**config.mk**
```make
export PLATFORM = ihp-sg13g2
export DESIGN_NAME = branch_step_sequencer
export DESIGN_NICKNAME = d
export VERILOG_FILES = /design/src/rtl/cpu_ctrl_pkg.sv /design/src/rtl/con_ff_eval.sv /design/src/rtl/branch_step_sequencer.sv
export SDC_FILE = /design/constraint.sdc
export NUM_CORES = 1
export LEC_CHECK = 0
export BUFFER_PORTS_ARGS = -buffer_cell sg13g2_buf_2
export CORE_AREA = 20 20 83 86
export CTS_CLUSTER_SIZE = 6
export DETAILED_ROUTE_END_ITERATION = 7
export DIE_AREA = 0 0 103 106
export PLACE_DENSITY_LB_ADDON = 0.08
export SLEW_MARGIN = 5
export SYNTH_ARGS = -nofsm -noshare
export SYNTH_HDL_FRONTEND = slang
export SYNTH_HIERARCHICAL = 1
export SYNTH_SLANG_ARGS = --single-unit
```
**constraint.sdc**
```tcl
create_clock -name Clock -period 1.2 [get_ports Clock]
set_input_delay 0 -clock Clock [delete_from_list [all_inputs] [get_ports Clock]]
set_output_delay 0 -clock Clock [all_outputs]
set_load 0.02 [all_outputs]
```
**src/rtl/cpu_ctrl_pkg.sv**
```systemverilog
// Shared encodings for the hard-wired control unit: FSM states, branch
// condition codes, ALU operation codes and instruction opcodes.
package cpu_ctrl_pkg;

    typedef enum logic [3:0] {
        ST_RST  = 4'd0,
        ST_IDLE = 4'd1,
        ST_T0   = 4'd2,
        ST_T1   = 4'd3,
        ST_T2   = 4'd4,
        ST_T3   = 4'd5,
        ST_T4   = 4'd6,
        ST_T5   = 4'd7,
        ST_T6   = 4'd8
    } state_e;

    // C2 field of a branch instruction
    localparam logic [1:0] COND_ZR = 2'b00;
    localparam logic [1:0] COND_NZ = 2'b01;
    localparam logic [1:0] COND_PL = 2'b10;
    localparam logic [1:0] COND_MI = 2'b11;

    localparam logic [4:0] ALU_NOP = 5'b00000;
    localparam logic [4:0] ALU_ADD = 5'b00011;

    localparam logic [4:0] OP_BRANCH = 5'b10010;

endpackage : cpu_ctrl_pkg

```
**src/rtl/con_ff_eval.sv**
```systemverilog
// Branch-condition decode and the CON flip-flop. The flop captures the
// decoded condition of the Ra value on the bus whenever CON_in is high.
module con_ff_eval
    import cpu_ctrl_pkg::*;
#(
    parameter int DATA_WIDTH = 32
) (
    input  logic                  Clock,
    input  logic                  Reset,
    input  logic                  CON_in,
    input  logic [1:0]            c2,
    input  logic [DATA_WIDTH-1:0] bus_in,
    output logic                  con
);

    logic con_q;
    logic con_d;
    logic cond_hit;
    logic bus_zero;
    logic bus_neg;

    assign bus_zero = (bus_in == '0);
    assign bus_neg  = bus_in[DATA_WIDTH-1];

    // NOTE: every combinational output gets a default first so no path
    // through the block leaves it unassigned (which would infer a latch).
    always_comb begin
        cond_hit = 1'b0;
        case (c2)
            COND_ZR: cond_hit = bus_zero;
            COND_NZ: cond_hit = !bus_zero;
            COND_PL: cond_hit = !bus_neg && !bus_zero;
            COND_MI: cond_hit = bus_neg;
            default: cond_hit = 1'b0;
        endcase
    end

    always_comb begin
        con_d = con_q;
        if (CON_in) begin
            con_d = cond_hit;
        end
    end

    // NOTE: sequential state is updated with non-blocking assignments only,
    // so every flop samples values from before the edge.
    always_ff @(posedge Clock or posedge Reset) begin
        if (Reset) begin
            con_q <= 1'b0;
        end else begin
            con_q <= con_d;
        end
    end

    assign con = con_q;

endmodule : con_ff_eval

```
**src/rtl/branch_step_sequencer.sv**
```systemverilog
// Hard-wired control-step sequencer for the branch class (brzr/brnz/brpl/brmi):
// fetch in T0-T2, branch steps in T3-T6, with memory wait and illegal-op trap.
module branch_step_sequencer
    import cpu_ctrl_pkg::*;
#(
    parameter int                  DATA_WIDTH     = 32,
    parameter int                  OPCODE_W       = 5,
    parameter logic [OPCODE_W-1:0] BR_OPCODE      = OP_BRANCH,
    parameter int                  C2_LSB         = 19,
    parameter logic [4:0]          ADD_OP         = ALU_ADD,
    parameter bit                  FAST_NOT_TAKEN = 1'b1
) (
    input  logic                  Clock,
    input  logic                  Reset,
    input  logic                  run,
    input  logic                  mem_ready,
    input  logic [DATA_WIDTH-1:0] ir_in,
    input  logic [DATA_WIDTH-1:0] bus_in,
    output logic                  PCout,
    output logic                  MARin,
    output logic                  IncPC,
    output logic                  Zin,
    output logic                  Zlowout,
    output logic                  PCin,
    output logic                  Read,
    output logic                  MDRin,
    output logic                  MDRout,
    output logic                  IRin,
    output logic                  Gra,
    output logic                  Rout,
    output logic                  CON_in,
    output logic                  Yin,
    output logic                  Cout,
    output logic [4:0]            alu_op,
    output logic                  con,
    output logic                  busy,
    output logic                  done,
    output logic                  illegal_op
);

    state_e state_q;
    state_e state_d;
    logic   is_branch;
    logic   unused_ir;

    assign is_branch = (ir_in[DATA_WIDTH-1 -: OPCODE_W] == BR_OPCODE);
    assign unused_ir = ^ir_in;

    con_ff_eval #(
        .DATA_WIDTH(DATA_WIDTH)
    ) u_con_ff_eval (
        .Clock (Clock),
        .Reset (Reset),
        .CON_in(CON_in),
        .c2    (ir_in[C2_LSB+1:C2_LSB]),
        .bus_in(bus_in),
        .con   (con)
    );

    always_ff @(posedge Clock or posedge Reset) begin
        if (Reset) begin
            state_q <= ST_RST;
        end else begin
            state_q <= state_d;
        end
    end

    always_comb begin
        state_d    = state_q;
        PCout      = 1'b0;
        MARin      = 1'b0;
        IncPC      = 1'b0;
        Zin        = 1'b0;
        Zlowout    = 1'b0;
        PCin       = 1'b0;
        Read       = 1'b0;
        MDRin      = 1'b0;
        MDRout     = 1'b0;
        IRin       = 1'b0;
        Gra        = 1'b0;
        Rout       = 1'b0;
        CON_in     = 1'b0;
        Yin        = 1'b0;
        Cout       = 1'b0;
        alu_op     = ALU_NOP;
        done       = 1'b0;
        illegal_op = 1'b0;
        busy       = (state_q != ST_RST) && (state_q != ST_IDLE);

        case (state_q)
            ST_RST: begin
                state_d = ST_IDLE;
            end
            ST_IDLE: begin
                if (run) begin
                    state_d = ST_T0;
                end
            end
            ST_T0: begin
                PCout   = 1'b1;
                MARin   = 1'b1;
                IncPC   = 1'b1;
                Zin     = 1'b1;
                state_d = ST_T1;
            end
            ST_T1: begin
                // Reloading PC from an unchanged Z while waiting is harmless.
                Zlowout = 1'b1;
                PCin    = 1'b1;
                Read    = 1'b1;
                MDRin   = 1'b1;
                if (mem_ready) begin
                    state_d = ST_T2;
                end
            end
            ST_T2: begin
                MDRout  = 1'b1;
                IRin    = 1'b1;
                state_d = ST_T3;
            end
            ST_T3: begin
                if (!is_branch) begin
                    illegal_op = 1'b1;
                    state_d    = run ? ST_T0 : ST_IDLE;
                end else begin
                    Gra     = 1'b1;
                    Rout    = 1'b1;
                    CON_in  = 1'b1;
                    state_d = ST_T4;
                end
            end
            ST_T4: begin
                if (FAST_NOT_TAKEN && !con) begin
                    done    = 1'b1;
                    state_d = run ? ST_T0 : ST_IDLE;
                end else begin
                    PCout   = 1'b1;
                    Yin     = 1'b1;
                    state_d = ST_T5;
                end
            end
            ST_T5: begin
                Cout    = 1'b1;
                Zin     = 1'b1;
                alu_op  = ADD_OP;
                state_d = ST_T6;
            end
            ST_T6: begin
                Zlowout = con;
                PCin    = con;
                done    = 1'b1;
                state_d = run ? ST_T0 : ST_IDLE;
            end
            default: begin
                state_d = ST_RST;
            end
        endcase
    end

endmodule : branch_step_sequencer

```
==> impl_metrics.csv, run 1 <==
group,metric,value,unit
status,status,"finished clean",
critical_path,arrival,1.06,ns
logic_synthesis,yosysSeqAreaShare,0.198,
detailed_routing,drtPass1Iterations,4,
critical_path,worstPathRequired,1.20,ns
die,die_area,10900,um^2
critical_path,cp_cell_sequence,"buf_2 > inv_1 > buf_1 > nor2_1 > a22oi_1 > nor2_1 > buf_2",
finish,antenna_cells,0,
detailed_routing,wl,3.90,mm
critical_path,crit_fanout,6,
power_and_ir_drop,ir_drop,16.6,mV
global_route,antenna_found_initial,0,
die,core,3770,um^2
timing,fmax,945,MHz
clock_network,cts_max_level,1,
timing,post-route-min-period,1.06,ns
timing,setup_slack,0.142,ns
global_route,grt_pass1_vias,916,
place,place_inst,158,
critical_path,critPathKind,"flip-flop to primary output",
place,io_buffers,63,
critical_path,r2r_start,"state_q[1]",
global_route,overflow,0,
place,pre_cts_slack,0.174,ns
die,ioPinCount,92,
worst_hold_path,min_path_type,"primary input to asynchronous set/reset pin",
timing,hold_violations,0,
logic_synthesis,synth_seq_cells,5,
detailed_routing,drt.antenna.violating_nets,0,
timing,grt_setup_unrepaired,"no",
critical_path,critical_path.startpoint,"state_q[2]",
logic_synthesis,syn_area_per_cell,12.6,um^2
timing,relSlewSlack,0.921,
logic_synthesis,netlist_instances,98,
die,tap_cells,0,
power_and_ir_drop,p_leak,134,nW
timing,tightest_slew,0.199,ns
critical_path,slowest_delay,0.24,ns
clock_network,cts_root_buf,"buf_2",
clock_network,postCtsSetupRepairBufs,0,
clock_network,path_clk_slew,0.04,ns
detailed_routing,wl_per_cell,24.1,um
die,num_rows,16,
timing,setup_viol_count_final,0,
die,start_util,0.328,
logic_synthesis,yosys_most_used_dff,"dfrbpq_1",
logic_synthesis,yosysWarnings,4,
critical_path,cpMaxStageDelayCell,"dfrbpq_1",
flow_run,drv_cap,0,
clock_network,clockBufferDepth,2,
finish,nets,231,
detailed_routing,drc_errors,0,
power_and_ir_drop,power,1.28,mW
clock_network,clock_latency,0.14,ns
die,die_w,103,um
global_route,grt_max_degree,8,
place,routabilityCongestion,0.596,
detailed_routing,dr.first_iter.drc_count,32,
clock_network,cts-buffers-inserted,3,
detailed_routing,via_count,825,
clock_network,cts_hold_buffers,0,
power_and_ir_drop,powerDensity,727,nW/um^2
clock_network,cts.sinks,5,
critical_path,start_kind,"flip-flop",
timing,skew,0.00348,ns
logic_synthesis,syn_area,1240,um^2
place,dp_hpwl,3.50,mm
clock_network,ctsResizeCount,0,
finish,fill_cells,246,
finish,final_layout_size_suffix_gt1_frac,0.488,
critical_path,crit_path_end_kind,"primary output",
timing,slew_violations,0,
detailed_routing,via_per_inst,5.09,
logic_synthesis,synth_cell_types,28,
timing,finalCritPeriodShare,0.882,
finish,area.growth.synth_to_final,42.7,%
global_route,grt_usage,0.0502,
timing,tns,0,ns
global_route,grt_pass1_wl,5.86,mm
finish,finalNonFillerCells,162,
clock_network,cts_tree,"done",
timing,drv_fanout,0,
die,die_h,106,um
-- power by group --
part	internal [mW]	switching (mW)
Sequential	0.313	0.0444
Clock	0.0515	0.0421
Combinational	0.362	0.470
-- sequential cells by signal, summed over array words and instances, names as in the netlist --
signal             count
u_con_ff_eval/con      1
state_q                4
-- stage by stage --
step                      cell area, um^2   util  hold WS [ns]
after global routing                 1770  0.468        0.0510
after CTS                            1760  0.467        0.0533
after global placement               1730  0.459         0.201
after floorplan                      1250      -         0.123
after detailed placement             1730  0.459         0.205
final                                1770  0.468        0.0572
-- worst paths after layout --
check,to,slack (ns),cells past startpoint
worst max register to register,u_con_ff_eval/con,0.16,7
min in group Clock,state_q[1],0.08,3
worst min register to register,u_con_ff_eval/con,0.38,2
worst max-delay path,done,0.14,7
max in group asynchronous,state_q[3],1.05,2
worst min-delay path,u_con_ff_eval/con,0.06,2
-- kinds of logic (layout without fill, tap and decap cells) --
logic type | after synthesis | count (layout) | share of synthesized area
flops | 5 | 5 | 0.198
buf+inv | 22 | 84 | 0.163
mux | 1 | 1 | 0.0147
xor+xnor | 1 | 1 | 0.0117
simple gates | 56 | 56 | 0.500
other cells | 1 | 3 | 0.00587
compound gates | 12 | 12 | 0.107
-- layout make-up --
cell class	count	area [um^2]	area share
clock inverter	1	5.44	0.00308
sequential	5	245	0.139
clock buffer	3	27.2	0.0154
tie	3	21.8	0.0123
inverter	8	43.5	0.0247
timing repair buffer	72	639	0.362
multi-input combinational	70	784	0.444
-- critical path: cells and delay by family, from the launching register on --
family,cells,cell delay (ns)
AOI/OAI and AO/OA,1,0.07
buffers and inverters,4,0.43
DFF,1,0.24
and+or+nand+nor,2,0.17
-- cell usage after synthesis (2+ instances only) --
library cell   n  area (um^2)
nand2b_1       6         54.4
o21ai_1        2         18.1
and2_1         2         18.1
and3_1         2         25.4
nand3_1        2         18.1
inv_1          8         43.5
dfrbpq_1       5          245
a22oi_1        4         43.4
nor2b_1        5         45.4
buf_1         11         79.8
nand2_1        5         36.3
or2_1          3         27.2
nor2_1        11         79.8
nor4_2         9          196
nor3_1         4         36.3
a221oi_1       3         43.5
a21oi_1        3         27.2
nand4_1        2         21.8
nor2b_2        2         25.4
-- layout by cell type, fill, tap and decap left out --
master / instances
buf_2: 67
nor2_1: 11
inv_1: 9
nor4_2: 9
buf_1: 8
nand2b_1: 6
nor2b_1: 5
nand2_1: 5
dfrbpq_1: 5
a22oi_1: 4
nor3_1: 4
a221oi_1: 3
a21oi_1: 3
or2_1: 3
tielo: 3
nor2b_2: 2
and3_1: 2
o21ai_1: 2
nand3_1: 2
and2_1: 2
nand4_1: 2
nor2_2: 1
mux2_1: 1
or3_1: 1
xnor2_1: 1
nor4_1: 1
-- routing by layer --
metal   wire length [um]  global-route usage  vias to the layer above
Metal5                 0                   0                        -
Metal4                 4                   0                        0
Metal2              2040               0.120                      365
Metal3              1850              0.0859                        2
Metal1                 -                   -                      458
Note: power is estimated with default switching activity, not from simulation.
==> run 2: changes to the inputs <==
Settings changed: ABC_AREA from default to 1, CORE_AREA 20 20 83 86 to default, CORE_MARGIN from default to 20, CORE_UTILIZATION from default to 25, DIE_AREA 0 0 103 106 to default.
==> impl_metrics.csv, run 2 <==
group,metric,value,unit
status,status,"finished clean",
detailed_routing,dr.first_iter.drc_count,33,
critical_path,crit_fanout,5,
finish,top_register,"state_q",
die,die_h,111,um
die,core,4500,um^2
global_route,overflow,0,
global_route,grt_max_degree,8,
detailed_routing,wl,3.84,mm
timing,drv_fanout,0,
detailed_routing,via_per_inst,4.28,
die,die_area,12200,um^2
power_and_ir_drop,powerDensity,592,nW/um^2
logic_synthesis,synth_most_common_cell,"nor2_2",
finish,final_layout_size_suffix_gt1_frac,0.611,
global_route,grt_pass1_wl,5.85,mm
clock_network,ctsResizeCount,0,
detailed_routing,drc_errors,0,
die,num_rows,17,
logic_synthesis,synth_seq_cells,5,
place,io_buffers,63,
timing,fmax,1070,MHz
worst_hold_path,min_path_type,"primary input to flip-flop",
clock_network,postCtsSetupRepairBufs,0,
logic_synthesis,yosys-top-cells-count,"nor2_2, nand2_1, nor2_1",
logic_synthesis,yosys_most_used_dff,"dfrbpq_1",
power_and_ir_drop,combPwrFrac,0.553,
detailed_routing,wl_per_cell,21.3,um
timing,finalCritPeriodShare,0.782,
power_and_ir_drop,power,1.07,mW
power_and_ir_drop,swShare,0.410,
finish,multi_input_area,800,um^2
place,routabilityCongestion,0.589,
clock_network,path_clk_slew,0.03,ns
flow_run,drv_cap,0,
finish,final_cell_mix,"buf_2, nor2_2, nand2_1",
die,die_w,111,um
detailed_routing,via_count,771,
place,post_dp_cell_area,1750,um^2
power_and_ir_drop,seq_power_share,0.320,
power_and_ir_drop,ir_drop,2.43,mV
clock_network,cts.sinks,5,
finish,fill_cells,308,
clock_network,cts-buffers-inserted,3,
die,ioPinCount,92,
finish,layout.cells.most_common,"buf_2",
clock_network,clockBufferDepth,2,
timing,setup_viol_count_final,0,
finish,stdcell_area,1800,um^2
clock_network,cts_hold_buffers,0,
logic_synthesis,synth_top_area_frac,0.236,
finish,antenna_cells,0,
logic_synthesis,synth_cell_types,16,
logic_synthesis,yosysWarnings,4,
critical_path,start_kind,"flip-flop",
timing,tightest_slew,0.146,ns
clock_network,cts_tree,"done",
critical_path,worstPathRequired,1.20,ns
global_route,grt_pass1_vias,881,
finish,largest_register_ffs,4,
timing,grt_setup_unrepaired,"no",
logic_synthesis,yosysSeqAreaShare,0.197,
critical_path,critPathKind,"flip-flop to primary output",
detailed_routing,wl_metal2,2.12,mm
detailed_routing,drt.antenna.violating_nets,0,
timing,tns,0,ns
critical_path,crit_path_end_kind,"primary output",
timing,hold_violations,0,
timing,skew,0.00173,ns
clock_network,cts_root_buf,"buf_4",
critical_path,slowest_delay,0.23,ns
place,dp_hpwl,3.55,mm
critical_path,cpMaxStageDelayCell,"dfrbpq_1",
logic_synthesis,yosys-top-cells-area,"nor2_2, dfrbpq_1, nand2_1",
worst_hold_path,whs_path_depth,3,
timing,post-route-min-period,0.938,ns
logic_synthesis,netlist_instances,122,
global_route,grt_usage,0.0442,
critical_path,cp_cell_sequence,"nand2_1 > nand2b_1 > inv_1 > a21o_1 > buf_2",
clock_network,clock_latency,0.16,ns
timing,relSlewSlack,0.942,
finish,nets,249,
power_and_ir_drop,p_int,0.629,mW
finish,regArea,245,um^2
logic_synthesis,syn_area,1240,um^2
timing,slew_violations,0,
critical_path,reg2reg_depth,7,
power_and_ir_drop,clock_power_share,0.127,
die,start_util,0.276,
clock_network,cts_max_level,1,
logic_synthesis,syn_area_per_cell,10.2,um^2
critical_path,arrival,0.94,ns
die,tap_cells,0,
power_and_ir_drop,p_leak,178,nW
global_route,antenna_found_initial,0,
finish,area.growth.synth_to_final,44.6,%
detailed_routing,wl_metal4,0,um
power_and_ir_drop,p_switching,0.437,mW
logic_synthesis,yosysTopAreaCell,"nor2_2",
detailed_routing,metal3_length,1.72,mm
detailed_routing,drtPass1Iterations,4,
==> run 2: metrics by stage <==
stage	hold WS [ns]	utilization	setup slack, ns	std cells
final	0.0220	0.400	0.262	180
after global routing	0.0370	0.400	0.189	180
after CTS	0.0263	0.400	0.249	180
after detailed placement	0.192	0.389	0.310	176
after global placement	0.197	0.389	0.318	176
after floorplan	0.103	-	0.358	124
==> run 2: worst paths after layout <==
path	startpoint	to	slack [ns]
max	state_q[1]	PCin	0.26
min	run	state_q[1]	0.02
max reg2reg	state_q[3]	u_con_ff_eval/con	0.33
min reg2reg	state_q[2]	state_q[3]	0.35
max in group asynchronous	Reset	state_q[2]	1.05
min in group asynchronous	Reset	u_con_ff_eval/con	0.04
==> run 2: cells by family after synthesis <==
family,count (synthesis),synth area share
AO/OA/AOI/OAI,2,0.0175
flip-flops,5,0.197
AND/OR/NAND/NOR,85,0.625
other,1,0.00583
buffers and inverters,29,0.155
==> run 2: worst max-delay path: cells and delay by family (launching register included) <==
| kind | cells | cell delay (ns) |
|---|---|---|
| AO/OA/AOI/OAI | 1 | 0.10 |
| buffers and inverters | 2 | 0.20 |
| flip-flops | 1 | 0.23 |
| AND/OR/NAND/NOR | 2 | 0.26 |
==> run 2: area by class of cell <==
type	instances	share of cell area
inverters	18	0.0625
repair buffers	63	0.318
clock buffers	3	0.0242
tie cells	3	0.0121
flip-flops and latches	5	0.136
multi-input cells	87	0.445
clock inverters	1	0.00302
==> run 2: routing by layer <==
metal | up-vias | share of wire | GRT usage
Metal5 | - | 0 | 0
Metal4 | 0 | 0 | 0
Metal3 | 0 | 0.45 | 0.0703
Metal2 | 306 | 0.55 | 0.112
Metal1 | 465 | - | -
==> run 2: power groups by stage <==
stage	sequential [mW]	clock (mW)	combinational, mW
CTS	0.342	0.140	0.599
global placement	0.343	0	0.592
detailed placement	0.344	0	0.597
floorplan	0.336	0	0.387
global route	0.347	0.148	0.653
finish	0.341	0.136	0.590
==> run 3: changes to the inputs <==
Clock period 1.2 ns to 0.8 ns, I/O delays scaled along.
==> impl_metrics.csv, run 3 (same netlist as run 2, synthesis figures left out) <==
group,metric,value,unit
timing,slew_violations,0,
finish,final_layout_size_suffix_gt1_frac,0.665,
detailed_routing,drtPass1Iterations,4,
die,core,4500,um^2
worst_hold_path,min_path_type,"primary input to flip-flop",
die,die_h,111,um
worst_hold_path,hold_path_startpoint,"run",
global_route,grt_usage,0.0458,
clock_network,cts.sinks,5,
clock_network,clockBufferDepth,2,
status,status,"finished, violations left",
clock_network,clock_latency,0.16,ns
flow_run,drv_cap,0,
clock_network,cts_root_buf,"buf_4",
critical_path,path_buf_inv,4,
critical_path,critical_path.startpoint,"state_q[3]",
critical_path,start_kind,"flip-flop",
finish,fin_util,0.503,
clock_network,path_clk_slew,0.03,ns
critical_path,crit_path_end_kind,"flip-flop",
detailed_routing,wl_per_cell,19.7,um
place,dp_hpwl,3.40,mm
timing,fmax,1130,MHz
timing,post-route-min-period,0.884,ns
finish,nets,275,
detailed_routing,drt.antenna.violating_nets,0,
power_and_ir_drop,powerDensity,898,nW/um^2
timing,setup_slack,-0.0838,ns
status,violations,"setup timing",
critical_path,critPathKind,"flip-flop to flip-flop",
die,num_rows,17,
finish,area.growth.synth_to_final,82.1,%
clock_network,cts-buffers-inserted,3,
detailed_routing,via_per_inst,4.34,
finish,largest_register_ffs,4,
global_route,grt_pass1_wl,6.17,mm
timing,grt_setup_unrepaired,"yes",
detailed_routing,via_count,895,
place,io_buffers,63,
place,routabilityCongestion,0.567,
detailed_routing,dr.first_iter.drc_count,44,
timing,drv_fanout,0,
critical_path,slowest_delay,0.21,ns
global_route,grt_pass1_vias,976,
timing,skew,0.00105,ns
timing,hold_violations,0,
critical_path,crit_fanout,5,
clock_network,cts_hold_buffers,0,
power_and_ir_drop,p_leak,162,nW
finish,layout.cells.most_common,"buf_2",
global_route,overflow,0,
critical_path,cpMaxStageDelayCell,"dfrbpq_2",
critical_path,cp_cell_sequence,"inv_4 > nand2_2 > buf_1 > inv_1 > nand2b_1 > buf_2 > nand3_1 > nor2_1 > nand2_1",
critical_path,worstPathRequired,0.84,ns
critical_path,r2r_start,"state_q[3]",
timing,tightest_slew,0.157,ns
global_route,antenna_found_initial,0,
place,pre_cts_slack,0.0257,ns
place,place_inst,188,
finish,final_cell_mix,"buf_2, nor2_2, nand2_2",
critical_path,arrival,0.92,ns
critical_path,cp_top_family,"simple AND/OR/NAND/NOR gates",
timing,finalCritPeriodShare,1.10,
die,start_util,0.276,
finish,fill_cells,277,
power_and_ir_drop,ir_drop,7.37,mV
timing,relSlewSlack,0.937,
die,die_area,12200,um^2
die,tap_cells,0,
timing,setup_viol_count_final,21,
timing,timing.hold.ws,0.0216,ns
finish,antenna_cells,0,
finish,top_register,"state_q",
detailed_routing,drc_errors,0,
clock_network,cts_tree,"done",
finish,finalNonFillerCells,206,
global_route,grt_max_degree,6,
clock_network,cts_max_level,1,
die,ioPinCount,92,
die,die_w,111,um
detailed_routing,wl,4.07,mm
-- run 3: changes by cell type in the layout (fill, tap and decap cells not counted), sizes merged --
cell,before,now
buf,66,92
-- run 3: cell type report --
class / count / area (um^2) / share of cell area
repair buffers: 89 / 982 / 0.433
multi-input cells: 87 / 838 / 0.370
flip-flops and latches: 5 / 252 / 0.111
inverters: 18 / 123 / 0.0544
clock buffers: 3 / 43.5 / 0.0192
tie cells: 3 / 21.8 / 0.00961
clock inverters: 1 / 5.44 / 0.00240
-- run 3: routing by layer --
| metal | track usage | up-vias | routed length [um] |
|---|---|---|---|
| Metal1 | - | 519 | - |
| Metal2 | 0.114 | 368 | 2170 |
| Metal3 | 0.0741 | 8 | 1870 |
| Metal4 | 0 | 0 | 23 |
| Metal5 | 0 | - | 0 |
-- run 3: path summary, 6_finish.rpt --
kind                                      to  slack, ns  cells after the start
max                               state_q[0]      -0.08                      9
min                               state_q[1]       0.02                      3
max reg2reg                       state_q[0]      -0.08                      9
min reg2reg                       state_q[3]       0.39                      3
max in group asynchronous         state_q[3]       0.66                      2
min in group asynchronous  u_con_ff_eval/con       0.05                      2
-- run 3: worst reg2reg max path: stages, from the launching register on --
cell and delay, ns:
dfrbpq_2 0.21, inv_4 0.03, nand2_2 0.06, buf_1 0.08
inv_1 0.03, nand2b_1 0.05, buf_2 0.08, nand3_1 0.08
nor2_1 0.08, nand2_1 0.06
-- run 3: timing repair --
item | in CTS | in global routing
resized for setup | 26 | 13
pin swaps | 12 | 5
setup buffers | 14 | 1
endpoints found under the setup margin | 17 | 22
-- run 3: power breakdown --
group	switching (mW)	internal, mW
Clock	0.0618	0.140
Sequential	0.0535	0.465
Combinational	0.665	0.649
-- run 3: metrics by stage --
step	TNS (ns)	area, um^2	power, mW
finish	-0.931	2270	2.03
global route	-2.09	2270	2.16
CTS	-0.768	2190	1.93
detailed placement	0	1840	1.47
global placement	0	1840	1.48
floorplan	-0.00540	1260	1.09
